[src/rtl/rv_issue_scoreboard.sv]
// In-order issue controller with per-register pending scoreboard, LAT-deep writeback pipe and issue/stall stats.
// Optional macro RV_SB_WB_BYPASS_EN: hazard check ignores the register currently in WB (WB->ID forwarding).
module rv_issue_scoreboard #(
    parameter int unsigned LAT   = 3,
    parameter int unsigned NREG  = 32,
    parameter int unsigned CNT_W = 32,
    localparam int unsigned RW   = $clog2(NREG),
    localparam int unsigned IW   = $clog2(LAT + 1)
) (
    input  logic             clk,
    input  logic             rst,
    input  logic             in_valid,
    output logic             in_ready,
    input  logic [RW-1:0]    in_rd,
    input  logic [RW-1:0]    in_rs1,
    input  logic [RW-1:0]    in_rs2,
    input  logic             in_use_rs1,
    input  logic             in_use_rs2,
    input  logic             in_wr_rd,
    input  logic             flush,
    output logic             issue_valid,
    output logic [RW-1:0]    issue_rd,
    output logic             wb_valid,
    output logic [RW-1:0]    wb_rd,
    output logic [NREG-1:0]  busy_mask,
    output logic [IW-1:0]    inflight,
    output logic [CNT_W-1:0] issue_count,
    output logic [CNT_W-1:0] stall_count
);

    logic [NREG-1:0]  pending_q, pending_d;
    logic [LAT-1:0]   pipe_v_q, pipe_v_d;
    logic [LAT-1:0]   pipe_w_q, pipe_w_d;
    logic [RW-1:0]    pipe_rd_q [LAT];
    logic [RW-1:0]    pipe_rd_d [LAT];
    logic [IW-1:0]    inflight_q, inflight_d;
    logic [CNT_W-1:0] issue_cnt_q, issue_cnt_d;
    logic [CNT_W-1:0] stall_cnt_q, stall_cnt_d;

    logic             wb_v_c;
    logic [RW-1:0]    wb_rd_c;
    logic [NREG-1:0]  pend_eff_c;
    logic             raw_c;
    logic             waw_c;
    logic             hs_c;
    logic             new_w_c;

    // The last pipe stage is the WB cycle; w already implies v and rd != x0.
    assign wb_v_c  = pipe_w_q[LAT-1];
    assign wb_rd_c = pipe_rd_q[LAT-1];

    // Hazard detection against the scoreboard.
    always_comb begin
        pend_eff_c = pending_q;
`ifdef RV_SB_WB_BYPASS_EN
        if (wb_v_c) begin
            pend_eff_c[wb_rd_c] = 1'b0;
        end
`endif
        raw_c = (in_use_rs1 && (in_rs1 != '0) && pend_eff_c[in_rs1]) ||
                (in_use_rs2 && (in_rs2 != '0) && pend_eff_c[in_rs2]);
        waw_c = in_wr_rd && (in_rd != '0) && pend_eff_c[in_rd];
    end

    assign in_ready = !(raw_c || waw_c || flush);
    assign hs_c     = in_valid && in_ready;
    assign new_w_c  = in_wr_rd && (in_rd != '0);

    // Pipe shift, scoreboard update (set after clear so a same-edge set wins), flush kill.
    always_comb begin
        pending_d    = pending_q;
        pipe_v_d     = pipe_v_q << 1;
        pipe_w_d     = pipe_w_q << 1;
        pipe_rd_d[0] = '0;
        for (int k = 1; k < int'(LAT); k++) begin
            pipe_rd_d[k] = pipe_rd_q[k-1];
        end

        if (wb_v_c) begin
            pending_d[wb_rd_c] = 1'b0;
        end

        if (hs_c) begin
            pipe_v_d[0]  = 1'b1;
            pipe_w_d[0]  = new_w_c;
            pipe_rd_d[0] = in_rd;
            if (new_w_c) begin
                pending_d[in_rd] = 1'b1;
            end
        end

        if (flush) begin
            pending_d = '0;
            pipe_v_d  = '0;
            pipe_w_d  = '0;
        end
    end

    // Occupancy and statistics.
    always_comb begin
        inflight_d = '0;
        for (int k = 0; k < int'(LAT); k++) begin
            inflight_d = inflight_d + IW'(pipe_v_d[k]);
        end
        issue_cnt_d = issue_cnt_q + (hs_c ? CNT_W'(1) : CNT_W'(0));
        stall_cnt_d = stall_cnt_q +
                      ((in_valid && !in_ready && !flush) ? CNT_W'(1) : CNT_W'(0));
    end

    always_ff @(posedge clk) begin
        if (rst) begin
            pending_q   <= '0;
            pipe_v_q    <= '0;
            pipe_w_q    <= '0;
            inflight_q  <= '0;
            issue_cnt_q <= '0;
            stall_cnt_q <= '0;
            for (int k = 0; k < int'(LAT); k++) begin
                pipe_rd_q[k] <= '0;
            end
        end else begin
            pending_q   <= pending_d;
            pipe_v_q    <= pipe_v_d;
            pipe_w_q    <= pipe_w_d;
            inflight_q  <= inflight_d;
            issue_cnt_q <= issue_cnt_d;
            stall_cnt_q <= stall_cnt_d;
            for (int k = 0; k < int'(LAT); k++) begin
                pipe_rd_q[k] <= pipe_rd_d[k];
            end
        end
    end

    assign issue_valid = pipe_v_q[0];
    assign issue_rd    = pipe_rd_q[0];
    assign wb_valid    = wb_v_c;
    assign wb_rd       = wb_v_c ? wb_rd_c : '0;
    assign busy_mask   = pending_q;
    assign inflight    = inflight_q;
    assign issue_count = issue_cnt_q;
    assign stall_count = stall_cnt_q;

endmodule

[config.mk]
export PLATFORM = asap7
export DESIGN_NAME = rv_issue_scoreboard
export DESIGN_NICKNAME = d
export VERILOG_FILES = /design/src/rtl/rv_issue_scoreboard.sv
export SDC_FILE = /design/constraint.sdc
export NUM_CORES = 1
export LEC_CHECK = 0
export ABC_AREA = 1
export BUFFER_PORTS_ARGS = -buffer_cell BUFx2_ASAP7_75t_R
export CAP_MARGIN = 25
export CORE_AREA = 1 1 17.9 18.1
export CORNER = BC
export DETAILED_ROUTE_END_ITERATION = 8
export DIE_AREA = 0 0 18.9 19.1
export PLACE_DENSITY = 0.74
export REMOVE_ABC_BUFFERS = 1
export SETUP_SLACK_MARGIN = 50.0
export SYNTH_ARGS = -nofsm -noshare
export SYNTH_HDL_FRONTEND = slang
export SYNTH_SLANG_ARGS = --single-unit
[constraint.sdc]
# times in ps, capacitances in fF
create_clock -name clk -period 480 [get_ports clk]
set_input_delay 96 -clock clk [delete_from_list [all_inputs] [get_ports clk]]
set_output_delay 96 -clock clk [all_outputs]
set_load 5 [all_outputs]
[asap7_excerpts/config.mk]
# Excerpt of asap7/config.mk
# A value set with ?= is a default, which the design's own settings replace.
export DONT_USE_CELLS          = *x1p*_ASAP7* *xp*_ASAP7*
export DONT_USE_CELLS          += SDF* ICG*
export PLACE_DENSITY ?= 0.60
export MIN_ROUTING_LAYER       ?= M2
export MIN_CLK_ROUTING_LAYER   ?= M4
export MAX_ROUTING_LAYER       ?= M7
[asap7_excerpts/tech.lef]
# Excerpt of asap7/lef/asap7_tech_1x_201209.lef
LAYER M2
  TYPE ROUTING ;
  DIRECTION HORIZONTAL ;
  WIDTH 0.018 ;
  PITCH 0.045 0.036 ;
END M2
LAYER M3
  TYPE ROUTING ;
  DIRECTION VERTICAL ;
  PITCH 0.036 ;
  WIDTH 0.018 ;
END M3
LAYER M4
  TYPE ROUTING ;
  DIRECTION HORIZONTAL ;
  PITCH 0.048 ;
  WIDTH 0.024 ;
END M4
LAYER M5
  TYPE ROUTING ;
  DIRECTION VERTICAL ;
  PITCH 0.048 ;
  WIDTH 0.024 ;
END M5
LAYER M6
  TYPE ROUTING ;
  DIRECTION HORIZONTAL ;
  PITCH 0.064 ;
  WIDTH 0.032 ;
END M6
LAYER M7
  TYPE ROUTING ;
  DIRECTION VERTICAL ;
  PITCH 0.064 ;
  WIDTH 0.032 ;
  TYPE ROUTING ;
  DIRECTION VERTICAL ;
END M7
# Excerpt of asap7/lef/asap7sc7p5t_28_R_1x_220121a.lef
SITE asap7sc7p5t
  CLASS CORE ;
  SIZE 0.054 BY 0.270 ;
END asap7sc7p5t
[asap7_excerpts/setRC.tcl]
# Excerpt of asap7/setRC.tcl
# Resistance in kohm and capacitance in fF, per um of wire. Final timing uses extracted values instead.
set_layer_rc -layer M2 -resistance 4.62311E-02 -capacitance 1.84542E-01
set_layer_rc -layer M3 -resistance 3.63251E-02 -capacitance 1.53955E-01
set_layer_rc -layer M4 -resistance 2.03083E-02 -capacitance 1.89434E-01
set_layer_rc -layer M5 -resistance 1.93005E-02 -capacitance 1.71593E-01
set_layer_rc -layer M6 -resistance 1.18619E-02 -capacitance 1.76146E-01
set_layer_rc -layer M7 -resistance 1.25311E-02 -capacitance 1.47030E-01
set_wire_rc -signal -resistance 3.23151E-02 -capacitance 1.73323E-01
set_wire_rc -clock -resistance 5.13971E-02 -capacitance 1.44549E-01
[asap7_excerpts/cells.lib]
/* Excerpt of the cell library that the flow read, with its values unchanged. Cells: for some kinds
   of gate, the type with the most instances after synthesis (run 1). Some cells of the worst setup
   path after layout (run 1) are included. Some of that path's arcs have their delay table, in full.
   Further tables are examples, with their first few index points only. Units and nominal
   conditions, the same in each file, are given once. Other cells, attributes and tables are
   omitted. */
/* asap7/lib/NLDM/asap7sc7p5t_AO_RVT_FF_nldm_211120.lib.gz */
library (asap7sc7p5t_AO_RVT_FF_nldm_211120) {
  delay_model : table_lookup;
  capacitive_load_unit (1,ff);
  leakage_power_unit : "1pW";
  time_unit : "1ps";
  voltage_unit : "1V";
  nom_temperature : 0;
  nom_voltage : 0.77;
  operating_conditions (PVT_0P77V_0C) {
    process : 1;
    temperature : 0;
    voltage : 0.77;
  }
  lu_table_template (delay_template_7x7_x1) {
    variable_1 : input_net_transition;
    variable_2 : total_output_net_capacitance;
  }
  power_lut_template (power_template_7x7_x1) {
    variable_1 : input_transition_time;
    variable_2 : total_output_net_capacitance;
  }
  cell (AOI21x1_ASAP7_75t_R) {
    area : 0.11664;
    leakage_power () {
      value : 80.7926;
    }
    pin (Y) {
      direction : output;
      function : "(!A1 * !B) + (!A2 * !B)";
      timing () {
        related_pin : "A1";
        timing_sense : negative_unate;
        timing_type : combinational;
        cell_rise (delay_template_7x7_x1) {
          index_1 ("5, 10, 20, 40, 80, 160, 320");
          index_2 ("0.36, 0.72, 1.44, 2.88, 5.76, 11.52, 23.04");
          values ( \
            "5.96814, 7.00437, 8.97875, 12.7661, 20.1556, 34.7842, 63.9627", \
            "6.90835, 8.06032, 10.0689, 13.8955, 21.3279, 36.0135, 65.1987", \
            "8.19471, 9.52115, 11.8893, 16.1288, 23.6446, 38.3999, 67.5834", \
            "10.0914, 11.7436, 14.5985, 19.5889, 28.0893, 42.9824, 72.2318", \
            "12.8026, 14.9031, 18.5292, 24.7752, 35.0048, 51.9836, 82.2085", \
            "16.9301, 19.694, 24.4606, 32.3027, 45.0723, 65.3918, 100.019", \
            "23.0616, 26.7893, 33.0203, 43.1364, 59.5542, 85.3671, 126.967" \
          );
        }
      }
      internal_power () {
        related_pin : "B";
        when : "(!A1 * !A2)";
        rise_power (power_template_7x7_x1) {
          index_1 ("5, 10, 20");
          index_2 ("0.36, 0.72");
          values ( \
            "0.3248, 0.329582", \
            "0.319334, 0.321987", \
            "0.323579, 0.324528" \
          );
        }
      }
    }
    pin (A1) {
      direction : input;
      capacitance : 1.23979;
    }
    pin (A2) {
      direction : input;
      capacitance : 1.08977;
    }
    pin (B) {
      direction : input;
      capacitance : 1.24162;
    }
  }
}
/* asap7/lib/NLDM/asap7sc7p5t_INVBUF_RVT_FF_nldm_220122.lib.gz */
library (asap7sc7p5t_INVBUF_RVT_FF_nldm_211120) {
  cell (INVx1_ASAP7_75t_R) {
    area : 0.04374;
    leakage_power () {
      value : 32.6162;
    }
    pin (Y) {
      direction : output;
      function : "!A";
    }
    pin (A) {
      direction : input;
      capacitance : 0.683716;
    }
  }
}
/* asap7/lib/NLDM/asap7sc7p5t_OA_RVT_FF_nldm_211120.lib.gz */
library (asap7sc7p5t_OA_RVT_FF_nldm_211120) {
  lu_table_template (delay_template_7x7_x1) {
    variable_1 : input_net_transition;
    variable_2 : total_output_net_capacitance;
  }
  cell (OA21x2_ASAP7_75t_R) {
    area : 0.10206;
    pin (Y) {
      direction : output;
      function : "(A1 * B) + (A2 * B)";
      timing () {
        related_pin : "A2";
        timing_sense : positive_unate;
        timing_type : combinational;
        cell_rise (delay_template_7x7_x1) {
          index_1 ("5, 10, 20, 40, 80, 160, 320");
          index_2 ("1.44, 2.88, 5.76, 11.52, 23.04, 46.08, 92.16");
          values ( \
            "15.2143, 17.7537, 22.1247, 30.0631, 45.4002, 75.8248, 136.576", \
            "16.5926, 19.1316, 23.4977, 31.4478, 46.7988, 77.2226, 137.975", \
            "19.3188, 21.8512, 26.2193, 34.1652, 49.5141, 79.9477, 140.704", \
            "23.0486, 25.6471, 30.0836, 38.1596, 53.4996, 83.9296, 144.691", \
            "27.9889, 30.6304, 35.08, 43.1209, 58.5988, 89.0958, 149.844", \
            "34.1235, 36.9987, 41.5767, 49.6588, 64.9275, 95.4723, 156.282", \
            "41.4966, 44.7201, 49.645, 57.9895, 73.3779, 103.632, 164.604" \
          );
        }
      }
    }
    pin (A1) {
      direction : input;
      capacitance : 0.618357;
    }
    pin (A2) {
      direction : input;
      capacitance : 0.64849;
    }
    pin (B) {
      direction : input;
      capacitance : 0.636321;
    }
  }
}
/* asap7/lib/NLDM/asap7sc7p5t_SIMPLE_RVT_FF_nldm_211120.lib.gz */
library (asap7sc7p5t_SIMPLE_RVT_FF_nldm_250407) {
  lu_table_template (delay_template_7x7) {
    variable_1 : input_net_transition;
    variable_2 : total_output_net_capacitance;
  }
  cell (NOR2x1_ASAP7_75t_R) {
    area : 0.08748;
    cell_leakage_power : 45.8729;
    leakage_power () {
      value : 45.8729;
    }
    pin (Y) {
      direction : output;
      function : "(!A * !B)";
      timing () {
        related_pin : "A";
        timing_sense : negative_unate;
        timing_type : combinational;
        cell_fall (delay_template_7x7) {
          index_1 ("5, 10, 20, 40, 80, 160, 320");
          index_2 ("0.72, 1.44, 2.88, 5.76, 11.52, 23.04, 46.08");
          values ( \
            "6.96654, 8.75091, 12.1944, 18.948, 32.341, 59.0431, 112.399", \
            "8.47459, 10.2766, 13.7406, 20.5226, 33.9263, 60.629, 113.963", \
            "10.7685, 13.0528, 16.8839, 23.7075, 37.1277, 63.8568, 117.242", \
            "13.8616, 16.8677, 21.8466, 29.9675, 43.6113, 70.3589, 123.718", \
            "18.0619, 21.9238, 28.4973, 39.1519, 55.9191, 83.3349, 136.721", \
            "23.8376, 28.8276, 37.3514, 51.4132, 73.4674, 107.691, 162.808", \
            "31.9482, 38.4618, 49.5851, 67.7862, 96.8577, 141.957, 211.3" \
          );
        }
      }
    }
    pin (A) {
      direction : input;
      capacitance : 1.08944;
    }
    pin (B) {
      direction : input;
      capacitance : 1.10419;
    }
  }
}
**After elaboration in Yosys (flattened, before gate mapping)**

Memories as Yosys holds them, arrays and structs flattened.
Index checks and enable logic that the tools add are counted.

- Input port bits: 22
- Logic and storage cells: 71
- Memory bits (writable): 15
- Memories kept: 1
- Register bits after elaboration: 103
- Output and inout port bits: 111

- Bitwise gates (word level): 7
- Order comparisons: 6
- Reductions and logical operators: 21
- $add $sub $neg: 4
- Multiplexer cells: 25

Memory list:

| name | words | width | read ports | clocked after Yosys merged registers in | wr ports | RTL line | source |
|---|---|---|---|---|---|---|---|
| pipe_rd_q | 3 | 5 | 3 | 0 | 3 | 34 | `logic [RW-1:0] pipe_rd_q [LAT];` |

Operators with widths:

| cell | count |
|---|---|
| two-way mux 32 bit | 3 |
| adder 32 x 1 -> 32 bit | 2 |
| bitwise AND 32 bit | 1 |
| inverter 32 bit | 1 |
| OR 32 bit | 1 |
| two-way mux 5 bit | 5 |
| < comparator 5 x 6 -> 1 bit (second input constant) | 4 |
| binary-select mux 1 bit (select 5 bit) | 3 |
| nonzero test 5 bit | 3 |
| logical AND 1 bit | 11 |
| two-way mux 1 bit | 11 |
| demux 1 bit (select 5 bit) | 2 |
| >= comparator 5 x 1 -> 1 bit (second input constant) | 2 |
| logical OR 1 bit | 3 |
| two-way mux 3 bit | 1 |
| OR 1 bit | 3 |
| OR reduction 3 bit | 1 |
| adder 1 x 1 -> 2 bit | 1 |
| adder 2 x 1 -> 2 bit | 1 |
| zero test 1 bit | 2 |
| OR reduction 2 bit | 1 |
| inverter 1 bit | 1 |

**Depth between registers and ports, before layout**

Gate-level depths: netlist (run 1).

- Depth after elaboration: 12
- Depth in mapped cells: 17
- Depth with buffers taken out: 16

**Worst setup path before layout (run 1)**

OpenSTA, ideal clock, no wires.

- Path type: input -> register
- Start: input in_rd[1]
- End: register stall_cnt_q[12] (netlist: stall_count[12])
- Data required time: 464.9 ps
- Setup time: 15.1 ps
- Setup slack: 141.8 ps
- Arrival: 323.1 ps
- Buffers on the path: 2
- Stages: 16
- Cell sequence: BUFx6f INVx4 BUFx6f AOI21x1 OAI21x1 NAND2x1 NOR2x1 NAND2x1 AOI21x1 NAND2x2 OAI21x1 NOR3x2 NAND2x1 NOR2x2 NOR2x1 OA21x2

- Word-level cells in the longest chain between the ends: 9
- Elaborated cells between the ends (all ways): 11
- Classes of those cells: 1 x add/sub; 3 x mux; 7 x reduce/logical

Ends and longest elaborated chain:

| what | RTL line | source |
|---|---|---|
| start, declared | 14 | `input logic [RW-1:0] in_rd,` |
| binary-select mux 1 bit (select 5 bit) or nonzero test 5 bit (tied branches) | 62 | `waw_c = in_wr_rd && (in_rd != '0) && pend_eff_c[in_rd];` |
| two-way mux 1 bit (not written as such) or logical AND 1 bit (tied branches) | 62 |  |
| logical AND 1 bit (*) | 62 |  |
| logical OR 1 bit (*) (2 in a row) | 65 | `assign in_ready = !(raw_c \|\| waw_c \|\| flush);` |
| logical AND 1 bit (*) (2 in a row) | 107 | `((in_valid && !in_ready && !flush) ? CNT_W'(1) : CNT_W'(0));` |
| two-way mux 1 bit (*) | 107 |  |
| adder 32 x 1 -> 32 bit (*) | 106 | `stall_cnt_d = stall_cnt_q +` |
| end signal, assigned | 127 | `stall_cnt_q <= stall_cnt_d;` |
| end, declared | 38 | `logic [CNT_W-1:0] stall_cnt_q, stall_cnt_d;` |

Mark *: on every way between the ends. The rest lies on a longest branch, timed or not. The select of a mux whose other input is x is not followed.
A chain may end at the register's enable or synchronous reset.

**Worst setup path after layout (run 1)**

- Start: input in_rs1[0]
- End: output in_ready

- Word-level cells in the longest chain between the ends: 7
- Elaborated cells between the ends (all ways): 9
- Classes of those cells: 2 x mux; 7 x reduce/logical

Ends and longest elaborated chain:

| what | RTL line | source |
|---|---|---|
| start, declared | 15 | `input logic [RW-1:0] in_rs1,` |
| binary-select mux 1 bit (select 5 bit) or nonzero test 5 bit (tied branches) | 60 | `raw_c = (in_use_rs1 && (in_rs1 != '0) && pend_eff_c[in_rs1]) \|\|` |
| two-way mux 1 bit (not written as such) or logical AND 1 bit (tied branches) | 60 |  |
| logical AND 1 bit (*) | 60 |  |
| logical OR 1 bit (*) | 60 |  |
| logical OR 1 bit (*) (2 in a row) | 65 |  |
| zero test 1 bit (*) | 65 |  |
| end, declared | 13 | `output logic in_ready,` |

Marked as above.

**Cells and area after synthesis (run 1), for the excerpt's cell types**

Cells by type:

| cell type | count | area (µm²) |
|---|---|---|
| INVx1 | 208 | 9.098 |
| NOR2x1 | 126 | 11.022 |
| AOI21x1 | 123 | 14.347 |
| OA21x2 | 34 | 3.470 |
| other types (26) | 621 | 88.559 |
| all cells | 1,112 | 126.496 |

**Slew, load and delay along the final worst setup path (run 1)**

With extracted wires. A load is pins plus wire; the timer also models wire resistance, so a delay can differ from the table's value at that load.

- Path type: input -> output
- Input arrival: 96.0 ps

Arcs:

| cell type | timing arc | edges | wire delay to the input (ps) | input transition (ps) | fanout | load (fF) | arc delay (ps) | arrival at the output (ps) |
|---|---|---|---|---|---|---|---|---|
| BUFx2 | A to Y | fall to fall | 0.1 | 0.2 | 20 | 21.35 | 32.7 | 128.7 |
| INVx2 | A to Y | fall to rise | 3.8 | 62.9 | 13 | 14.07 | 39.7 | 172.3 |
| OA21x2 | A2 to Y | rise to rise | 1.5 | 55.8 | 1 | 1.45 | 25.0 | 198.7 |
| OAI21x1 | B to Y | rise to fall | 0.1 | 9.8 | 1 | 1.15 | 8.7 | 207.5 |
| AOI21x1 | A2 to Y | fall to rise | 0.1 | 18.4 | 2 | 1.99 | 13.9 | 221.5 |
| INVx1 | A to Y | rise to fall | 0.2 | 20.5 | 1 | 1.06 | 8.8 | 230.4 |
| NAND2x1 | A to Y | fall to rise | 0.0 | 10.3 | 1 | 1.24 | 10.9 | 241.3 |
| NAND2x1 | A to Y | rise to fall | 0.1 | 12.9 | 1 | 1.28 | 8.2 | 249.6 |
| AOI21x1 | A1 to Y | fall to rise | 0.1 | 10.7 | 3 | 5.63 | 20.7 | 270.4 |
| NOR2x1 | A to Y | rise to fall | 0.9 | 39.2 | 1 | 1.39 | 16.5 | 287.8 |
| BUFx2 | A to Y | fall to fall | 0.3 | 17.9 | 1 | 5.16 | 22.4 | 310.4 |

- Arrival: 311.0 ps
- Data required time: 384.0 ps
- Setup slack: 73.0 ps

==> impl_metrics.py, run 1 <==
metrics = {
    "power": {
        "total_power_w": 0.0009521,
        "peakVddDrop_mv": 3.374,
        "p_per_area_mw_per_mm2": 6692,
        "power_leakage_nw": 86.55,
    },
    "sta": {
        "setup_tns_ps": 0,
        "tightest_slew_ps": 202.5,
        "finalWorstSetupSlack_ps": 73.02,
        "timing.fmax_mhz": 2457,
        "maxSlewViolCount": 0,
        "grt_setup_unrepaired": "false",
        "max-slew-margin-rel_pct": 36.73,
        "finalClockSkew_ps": 4.623,
        "fin_crit_sh_pct": 84.79,
        "fin_crit_ps": 407.0,
        "setup_violations": 0,
        "hold_viol": 0,
    },
    "clock_tree": {
        "cts.sink_count": 118,
        "post_cts_resized": 0,
        "cts-root-buf": "BUFx4",
        "clk_latency_ps": 63,
        "clk_pin_slew_ps": 13,
        "cts_buffers": 17,
        "htreeDepth": 4,
        "clk_path_buf_depth": 2,
        "ctsHoldBuffers": 0,
        "postCtsSetupRepairBufs": 0,
        "cts_tree": "built",
    },
    "logic_synthesis": {
        "synth_common_cells": "208 x INVx1, 126 x NOR2x1, 123 x AOI21x1",
        "yosysSeqAreaShare_pct": 27.20,
        "async_flop_share_pct": 0,
        "ys_top_cells_by_area": "DFFHQNx1 27%, AOI21x1 11%, NOR2x1 8.7%",
        "syn_area_sq_um": 126.5,
        "synthDistinctLibCells": 30,
        "postSynthAreaPerCell_sq_um": 0.1138,
        "netlist_instances": 1112,
        "yosysTopAreaCell": "DFFHQNx1",
        "synth.most_common_cell": "INVx1",
        "ys_ff_latch": 118,
        "yosysTopAreaCellShare_pct": 27.20,
        "synth_ff_type": "DFFHQNx1",
        "ys_warn_count": 2,
    },
    "worst_setup_path": {
        "critPathBufInv": 4,
        "arrival_ps": 311,
        "setup.worst_path.start_class": "input pin",
        "slowest_stage": "INVx2",
        "crit_end": "in_ready",
        "r2r-end": "busy_mask[8]",
        "cp-startpoint": "in_rs1[0]",
        "max_stage_delay_ps": 40,
        "cp_max_fo": 20,
        "critPathCaptureType": "output port",
        "worst-path-stages": 11,
        "crit_family": "buffers and inverters",
        "reg2reg_setup_slack_ps": 171,
        "r2r_start": "busy_mask[16]",
        "critical_path_class": "in -> out",
        "cp.required_ps": 384,
        "crit_chain": "BUFx2, INVx2, OA21x2, OAI21x1, AOI21x1, INVx1, NAND2x1, NAND2x1, AOI21x1, NOR2x1, BUFx2",
        "r2r_cells": 14,
    },
    "detailed_routing": {
        "via_per_inst": 6.988,
        "drt-initial-drc-count": 255,
        "ant_nets": 0,
        "drtPass1Iterations": 4,
        "wl_mm": 2.892,
        "wire_per_inst_um": 2.126,
        "num_vias": 9503,
        "drc": 0,
    },
    "placement": {
        "place_area_sq_um": 135.8,
        "hpwl_mm": 2.285,
        "place_congestion": 0.5642,
        "place_ws_ps": 69.44,
        "io_buffer_count": 132,
    },
    "die": {
        "die-area_sq_um": 361.0,
        "rows": 63,
        "fp.dieH_um": 19.10,
        "initial_utilization_pct": 44.14,
        "chipWidth_um": 18.90,
        "io_pins": 133,
        "core_region_area_sq_um": 286.6,
    },
    "cells_and_area": {
        "utilization_pct": 49.65,
        "diodes": 0,
        "final_layout_size_suffix_gt1_share_pct": 22.29,
        "area_growth_pct": 12.48,
        "final_design_area_no_fill_sq_um": 142.3,
        "nNetsFinal": 1244,
    },
    "run": {
        "max_cap_violations": 0,
    },
    "outcome": {
        "run_status": "finished clean",
    },
    "global_route": {
        "grt_pass1_vias": 8555,
        "grt_pass1_wl_mm": 4.471,
        "grt.overflow.total": 0,
        "grt_start_max_net_pins": 44,
        "grt_util_all_layers_pct": 9.706,
    },
    "min_path": {
        "min_path_cells": 1,
        "hold_class": "reg -> reg",
    },
}
[layer usage]
layer | global-route usage, % | up-vias | part of all wire (%) | wire length, um
M1 | - | 3760 | - | -
M2 | 22.86 | 5100 | 40 | 1148
M3 | 18.95 | 564 | 47 | 1362
M4 | 2.935 | 79 | 10 | 289
M5 | 2.558 | 0 | 3.2 | 93
M6 | 0 | 0 | 0 | 0
M7 | 0 | - | 0 | 0
[power by group]
group	internal, W	total, W	switching, W	leakage [nW]
Sequential	0.000374	0.000377	0.00000293	19.5
Clock	0.000299	0.000490	0.000191	5.54
Combinational	0.0000232	0.0000852	0.0000619	61.6
[cells by family after synthesis]
logic type      count (synthesis)  synth area share [%]
xor+xnor                       14                 1.775
compound gates                264                 23.28
buf+inv                       262                 11.13
flops                         118                 27.20
simple gates                  453                 36.45
fa+ha+maj                       1                0.1614
[cell usage in the layout (no fill, tap or decap), drive strengths merged]
cell type,Yosys,final
AND2,34,34
AND3,91,91
AND4,16,16
AND5,5,5
AO21,33,33
AOI21,123,123
AOI211,2,2
BUF,45,155
CKINVDC,0,3
DFFHQN,118,118
FA,1,1
INV,217,226
NAND2,112,112
NAND3,43,43
NOR2,133,133
NOR3,18,18
OA21,34,34
OAI21,72,72
OR3,1,1
XOR2,14,14
[through the flow]
stage / std cells / hold slack (ps)
floorplan: 1067 / 32.41
global route: 1360 / 30.16
finish: 1360 / 29.30
global placement: 1328 / 32.89
CTS: 1360 / 30.05
detailed placement: 1328 / 33.07
[state kept, by name, summed over array words and instances, names as in the netlist]
| register | flops |
|---|---|
| pipe_rd_q | 15 |
| pipe_w_q | 3 |
| stall_count | 32 |
| inflight | 2 |
| busy_mask | 32 |
| pipe_v_q | 2 |
| issue_count | 32 |
[area by class of cell]
cell class | count | area [sq um]
Fill cell | 1492 | 144.3
Multi-Input combinational cell | 732 | 78.00
Sequential cell | 118 | 34.41
Timing Repair Buffer | 135 | 9.944
Inverter | 217 | 9.739
Clock buffer | 20 | 4.680
Tap cell | 126 | 3.674
Clock inverter | 12 | 1.837
[worst min-delay path by stage]
| stage | startpoint | end | slack [ps] |
|---|---|---|---|
| 2_1_floorplan | pipe_rd_q[0][5] | pipe_rd_q[0][10] | 32 |
| 3_3_place_gp | pipe_rd_q[0][9] | pipe_rd_q[0][14] | 33 |
| 3_5_place_dp | pipe_rd_q[0][8] | pipe_rd_q[0][13] | 33 |
| 4_1_cts | pipe_rd_q[0][7] | pipe_rd_q[0][12] | 30 |
| 5_1_grt | pipe_rd_q[0][8] | pipe_rd_q[0][13] | 30 |
| 6_report | pipe_rd_q[0][6] | pipe_rd_q[0][11] | 29 |
Note: power is estimated with default switching activity, not from simulation.
==> inputs of run 2 (changes only) <==
PLACE_DENSITY = 0.76   (was 0.74)
clock period = 330 ps   (was 480 ps; I/O delays follow)
==> run 2 against run 1 <==
  * Worst setup slack got worse by 59 ps
  * First-iteration DRC count fell by 23%
  * Sequential power rose by 46%
  * Total power rose by 57%
  * Largest power group unchanged
  * Highest routed layer is now M7
==> impl_metrics.py, run 2 (synthesized netlist as in run 1, its figures left out) <==
metrics = {
    "power": {
        "total_power_w": 0.001496,
        "p_per_area_mw_per_mm2": 9388,
        "power_leakage_nw": 110.6,
        "peakVddDrop_mv": 3.918,
    },
    "worst_setup_path": {
        "cp-startpoint": "busy_mask[30]",
        "max_stage_delay_ps": 51,
        "slowest_stage": "DFFHQNx2",
        "crit_chain": "NOR2x1, INVx1, AOI21x1, OAI21x1, NAND2x1, NOR2x1, NAND2x1, AOI21x1, NAND2x2, BUFx3, NOR2x2, BUFx6f",
        "critical_path_class": "reg -> out",
        "arrival_ps": 250,
        "crit_family": "simple AND/OR/NAND/NOR gates",
        "critPathCaptureType": "output port",
        "reg2reg_setup_slack_ps": 23,
        "cp_max_fo": 4,
        "setup.worst_path.start_class": "flip-flop",
        "critPathBufInv": 3,
        "cp.required_ps": 264,
        "r2r_start": "busy_mask[20]",
    },
    "cells_and_area": {
        "diodes": 0,
        "area_growth_pct": 25.98,
        "fillerInstances": 1355,
        "nNetsFinal": 1377,
        "final_layout_size_suffix_gt1_share_pct": 34.16,
        "final_cell_mix": "191 x INVx1, 131 x BUFx2, 123 x AOI21x1, 121 x NOR2x1, 103 x DFFHQNx1",
        "finalNonFillerCells": 1493,
        "final_common_cell": "INVx1",
        "utilization_pct": 55.61,
    },
    "run": {
        "max_cap_violations": 0,
    },
    "detailed_routing": {
        "drt-initial-drc-count": 197,
        "via_per_inst": 6.952,
        "drtPass1Iterations": 4,
        "num_vias": 10380,
        "ant_nets": 0,
        "wire_per_inst_um": 2.120,
        "wl_mm": 3.165,
        "drc": 0,
    },
    "clock_tree": {
        "cts.sink_count": 118,
        "clk_path_buf_depth": 2,
        "cts_tree": "built",
        "cts-root-buf": "BUFx4",
        "ctsHoldBuffers": 0,
        "clk_latency_ps": 63,
        "clk_pin_slew_ps": 12,
        "cts_buffers": 17,
        "htreeDepth": 4,
    },
    "die": {
        "rows": 63,
        "io_pins": 133,
        "die-area_sq_um": 361.0,
        "initial_utilization_pct": 44.14,
        "fp.dieH_um": 19.10,
        "core_region_area_sq_um": 286.6,
        "chipWidth_um": 18.90,
    },
    "placement": {
        "io_buffer_count": 132,
        "place_congestion": 0.5928,
        "hpwl_mm": 2.380,
        "dp.cells": 1383,
    },
    "sta": {
        "maxSlewViolCount": 0,
        "finalClockSkew_ps": 4.853,
        "timing.fmax_mhz": 3160,
        "setup_violations": 0,
        "max-slew-margin-rel_pct": 34.86,
        "hold_viol": 0,
        "fin_crit_ps": 316.4,
        "fin_crit_sh_pct": 95.88,
        "grt_setup_unrepaired": "true",
        "tightest_slew_ps": 208.4,
    },
    "global_route": {
        "grt_util_all_layers_pct": 10.47,
        "grt.overflow.total": 0,
        "grt_pass1_wl_mm": 4.853,
        "grt_start_max_net_pins": 59,
        "grt_pass1_vias": 9471,
    },
    "min_path": {
        "min-delay-start": "in_rd[3]",
        "hold_class": "in -> reg",
    },
    "outcome": {
        "run_status": "finished clean",
    },
}
-- run 2: changes by cell type in the layout (fill, tap and decap cells not counted), sizes merged --
cell / change
INV: -2
BUF: +138
CKINVDC: -3
-- run 2: cell type report --
| cell class | instances | area, sq um | area share, % |
|---|---|---|---|
| multi-input cells | 732 | 80.18 | 50.31 |
| flip-flops and latches | 118 | 34.63 | 21.73 |
| repair buffers | 268 | 24.30 | 15.25 |
| inverters | 217 | 9.987 | 6.267 |
| clock buffers | 25 | 5.847 | 3.669 |
| well taps | 126 | 3.674 | 2.306 |
| clock inverters | 7 | 0.7436 | 0.4666 |
-- run 2: path summary, 6_finish.rpt --
| kind | end | cells past startpoint |
|---|---|---|
| min reg2reg | pipe_rd_q[0][13] | 1 |
| max reg2reg | issue_count[12] | 16 |
| max | in_ready | 12 |
| min | pipe_rd_q[0][3] | 2 |
-- run 2: repair_timing --
item,4_1_cts,5_1_grt
setup endpoints to repair,45,100
cloned,1,0
setup buffers,61,16
resized for setup,53,35
pin swaps,22,50
-- run 2: metrics by stage --
step / setup TNS [ps] / hold slack (ps) / area [sq um] / worst slack, ps
final: 0 / 22.20 / 159.4 / 13.59
after global routing: 0 / 19.54 / 159.4 / 4.733
after CTS: 0 / 20.45 / 155.8 / 14.68
after detailed placement: -52.81 / 33.13 / 141.3 / -7.084
after global placement: -3.589 / 32.89 / 141.3 / -1.908
after floorplan: 0 / 32.41 / 122.2 / 1.627
-- run 2: metal layers --
metal	vias up	routed length, um	global-route usage, %
M3	694	1595	22.01
M7	-	1	0
M2	5570	1128	24.05
M4	92	354	2.408
M5	4	85	2.126
M1	4018	-	-
M6	2	0	0
-- run 2: report_power, final --
part	total, W	internal (W)	leakage (nW)	switching (W)
combinational	0.000158	0.0000581	84.1	0.000100
clock	0.000789	0.000524	6.32	0.000264
sequential	0.000549	0.000545	20.1	0.00000452
total	0.00150	0.00113	111	0.000369
-- run 2: worst reg2reg max path, stage delays in order, from the launching register on --
cell and delay, ps:
DFFHQNx2 50, INVx1 14, OA21x2 19, OAI21x1 9
AOI21x1 14, INVx1 10, NAND2x1 11, NAND2x1 8
AOI21x1 16, BUFx3 18, BUFx6f 13, NOR3x2 22
NAND3x2 22, BUFx6f 22, NOR3x2 14, XOR2x2 24
NOR2x2 7
==> inputs of run 3 (changes only) <==
CORE_AREA = 1 1 18.8 17.3   (was 1 1 17.9 18.1)
DIE_AREA = 0 0 19.8 18.3   (was 0 0 18.9 19.1)
GPL_ROUTABILITY_DRIVEN = 0   (was unset)
==> run 3 against run 2 <==
  * First-iteration DRC count is 29% higher
  * Worst setup slack got worse by 2.1 ps
  * Largest cell class unchanged
  * Core utilization is 0.24 points lower
  * Critical path depth decreased by 1
==> impl_metrics.py, run 3 (synthesized netlist as in run 1, its figures left out) <==
metrics = {
    "die": {
        "fp.dieH_um": 18.30,
        "core_region_area_sq_um": 287.8,
        "chipWidth_um": 19.80,
        "initial_utilization_pct": 43.95,
        "io_pins": 133,
        "rows": 60,
        "die-area_sq_um": 362.3,
    },
    "power": {
        "peakVddDrop_mv": 3.460,
        "p_per_area_mw_per_mm2": 8642,
        "power_leakage_nw": 110.2,
        "total_power_w": 0.001377,
    },
    "worst_setup_path": {
        "setup.worst_path.start_class": "flip-flop",
        "critical_path_class": "reg -> out",
        "crit_chain": "INVx2, BUFx3, NAND2x1, AO21x1, AOI21x1, NOR2x1, NAND2x1, NAND2x1, AOI21x1, NOR2x1, BUFx3",
        "cp.required_ps": 264,
        "arrival_ps": 253,
        "max_stage_delay_ps": 47,
        "slowest_stage": "DFFHQNx1",
        "r2r_cells": 17,
        "critPathCaptureType": "output port",
        "cp_max_fo": 3,
        "r2r-end": "issue_count[8]",
        "crit_family": "simple AND/OR/NAND/NOR gates",
        "r2r_start": "busy_mask[2]",
        "reg2reg_setup_slack_ps": 24,
        "critPathBufInv": 3,
        "timing.critical_path.mode_cell": "NAND2x1",
    },
    "clock_tree": {
        "cts_buffers": 17,
        "cts-root-buf": "BUFx4",
        "clk_path_buf_depth": 2,
        "cts.sink_count": 118,
        "ctsHoldBuffers": 0,
        "clk_latency_ps": 64,
        "cts_tree": "built",
        "htreeDepth": 4,
        "clk_pin_slew_ps": 16,
    },
    "detailed_routing": {
        "num_vias": 10350,
        "via_per_inst": 6.882,
        "drt-initial-drc-count": 255,
        "drtPass1Iterations": 4,
        "drc": 0,
        "ant_nets": 0,
        "wl_mm": 3.154,
        "wire_per_inst_um": 2.097,
    },
    "global_route": {
        "grt_util_all_layers_pct": 10.48,
        "grt_pass1_wl_mm": 4.883,
        "grt_start_max_net_pins": 36,
        "grt.overflow.total": 0,
        "grt_pass1_vias": 9533,
    },
    "sta": {
        "finalClockSkew_ps": 5.281,
        "hold_viol": 0,
        "tightest_slew_ps": 132.0,
        "maxSlewViolCount": 0,
        "fin_crit_ps": 318.5,
        "finalWorstSetupSlack_ps": 11.48,
        "worst_hold_slack_ps": 21.62,
        "setup_tns_ps": 0,
        "setup_violations": 0,
        "grt_setup_unrepaired": "true",
        "timing.fmax_mhz": 3139,
        "fin_crit_sh_pct": 96.52,
        "max-slew-margin-rel_pct": 58.75,
    },
    "min_path": {
        "min_to": "pipe_rd_q[0][2]",
        "hold_class": "in -> reg",
        "min_path_cells": 2,
        "min-delay-start": "in_rd[2]",
    },
    "cells_and_area": {
        "regArea_sq_um": 34.64,
        "diodes": 0,
        "final_common_cell": "INVx1",
        "final_cell_mix": "192 x INVx1, 131 x BUFx2, 123 x AOI21x1, 123 x NOR2x1, 119 x BUFx3",
        "fillerInstances": 1408,
        "multiInputGateArea_sq_um": 80.03,
        "finalNonFillerCells": 1504,
        "nNetsFinal": 1394,
        "final_layout_size_suffix_gt1_share_pct": 34.61,
        "area_growth_pct": 25.97,
    },
    "placement": {
        "hpwl_mm": 2.358,
        "dp.cells": 1383,
        "io_buffer_count": 132,
        "place_ws_ps": -4.020,
    },
    "run": {
        "max_cap_violations": 0,
    },
    "outcome": {
        "run_status": "finished clean",
    },
}
run 3: changes by cell type in the layout (fill, tap and decap cells not counted), sizes merged:
| cell | previous run | this run |
|---|---|---|
| BUF | 293 | 305 |
| CKINVDC | 0 | 3 |
| INV | 224 | 226 |
run 3: worst max path at each step:
stage	start	to	depth (start not counted)
3_3_place_gp	in_rd[0]	stall_count[23]	17
3_5_place_dp	in_rs1[0]	issue_count[26]	14
5_1_grt	busy_mask[2]	in_ready	12
4_1_cts	busy_mask[30]	in_ready	12
6_report	busy_mask[2]	in_ready	11
2_1_floorplan	in_rs1[0]	issue_count[12]	13
run 3: worst reg2reg max path, delay by kind of cell (launching register included):
family                 cells  stage delay [ps]
AO/OA/AOI/OAI              3               43
XOR/XNOR                   1               22
buffers and inverters      5               79
flip-flops                 1               47
AND/OR/NAND/NOR            8              100
run 3: timing repair:
item,in CTS,in global routing
gates cloned,0,1
setup buffers,74,14
endpoints found under the setup margin,58,82
hold endpoints to repair,0,0
resized for setup,49,31
pin swaps,26,46
run 3: cell type report:
class / count / share of cell area [%]
inverter: 217 / 6.259
timing repair buffer: 285 / 15.71
tap: 120 / 2.196
multi-input combinational: 732 / 50.22
clock inverter: 12 / 1.189
clock buffer: 20 / 2.681
sequential: 118 / 21.74
run 3: stage by stage:
stage                     cell area, sq um  utilization, %
after floorplan                      122.2               -
after global placement               141.4           49.13
after detailed placement             141.4           49.13
after CTS                            156.0           54.21
after global routing                 159.3           55.36
final                                159.3           55.36
run 3: routing by layer:
| metal | part of all wire, % | vias up | global-route usage, % | routed length, um |
|---|---|---|---|---|
| M7 | 0 | - | 0 | 0 |
| M6 | 0 | 2 | 0 | 0 |
| M5 | 2.7 | 2 | 2.331 | 85 |
| M2 | 36 | 5492 | 24.75 | 1145 |
| M4 | 13 | 93 | 3.127 | 401 |
| M1 | - | 4049 | - | - |
| M3 | 48 | 713 | 20.84 | 1520 |
run 3: where the power goes:
group          total (W)  internal (W)  leakage [nW]  switching [W]
Sequential      0.000549      0.000544          20.2     0.00000431
Combinational   0.000150     0.0000524          84.9      0.0000970
Clock           0.000679      0.000396          5.15       0.000283
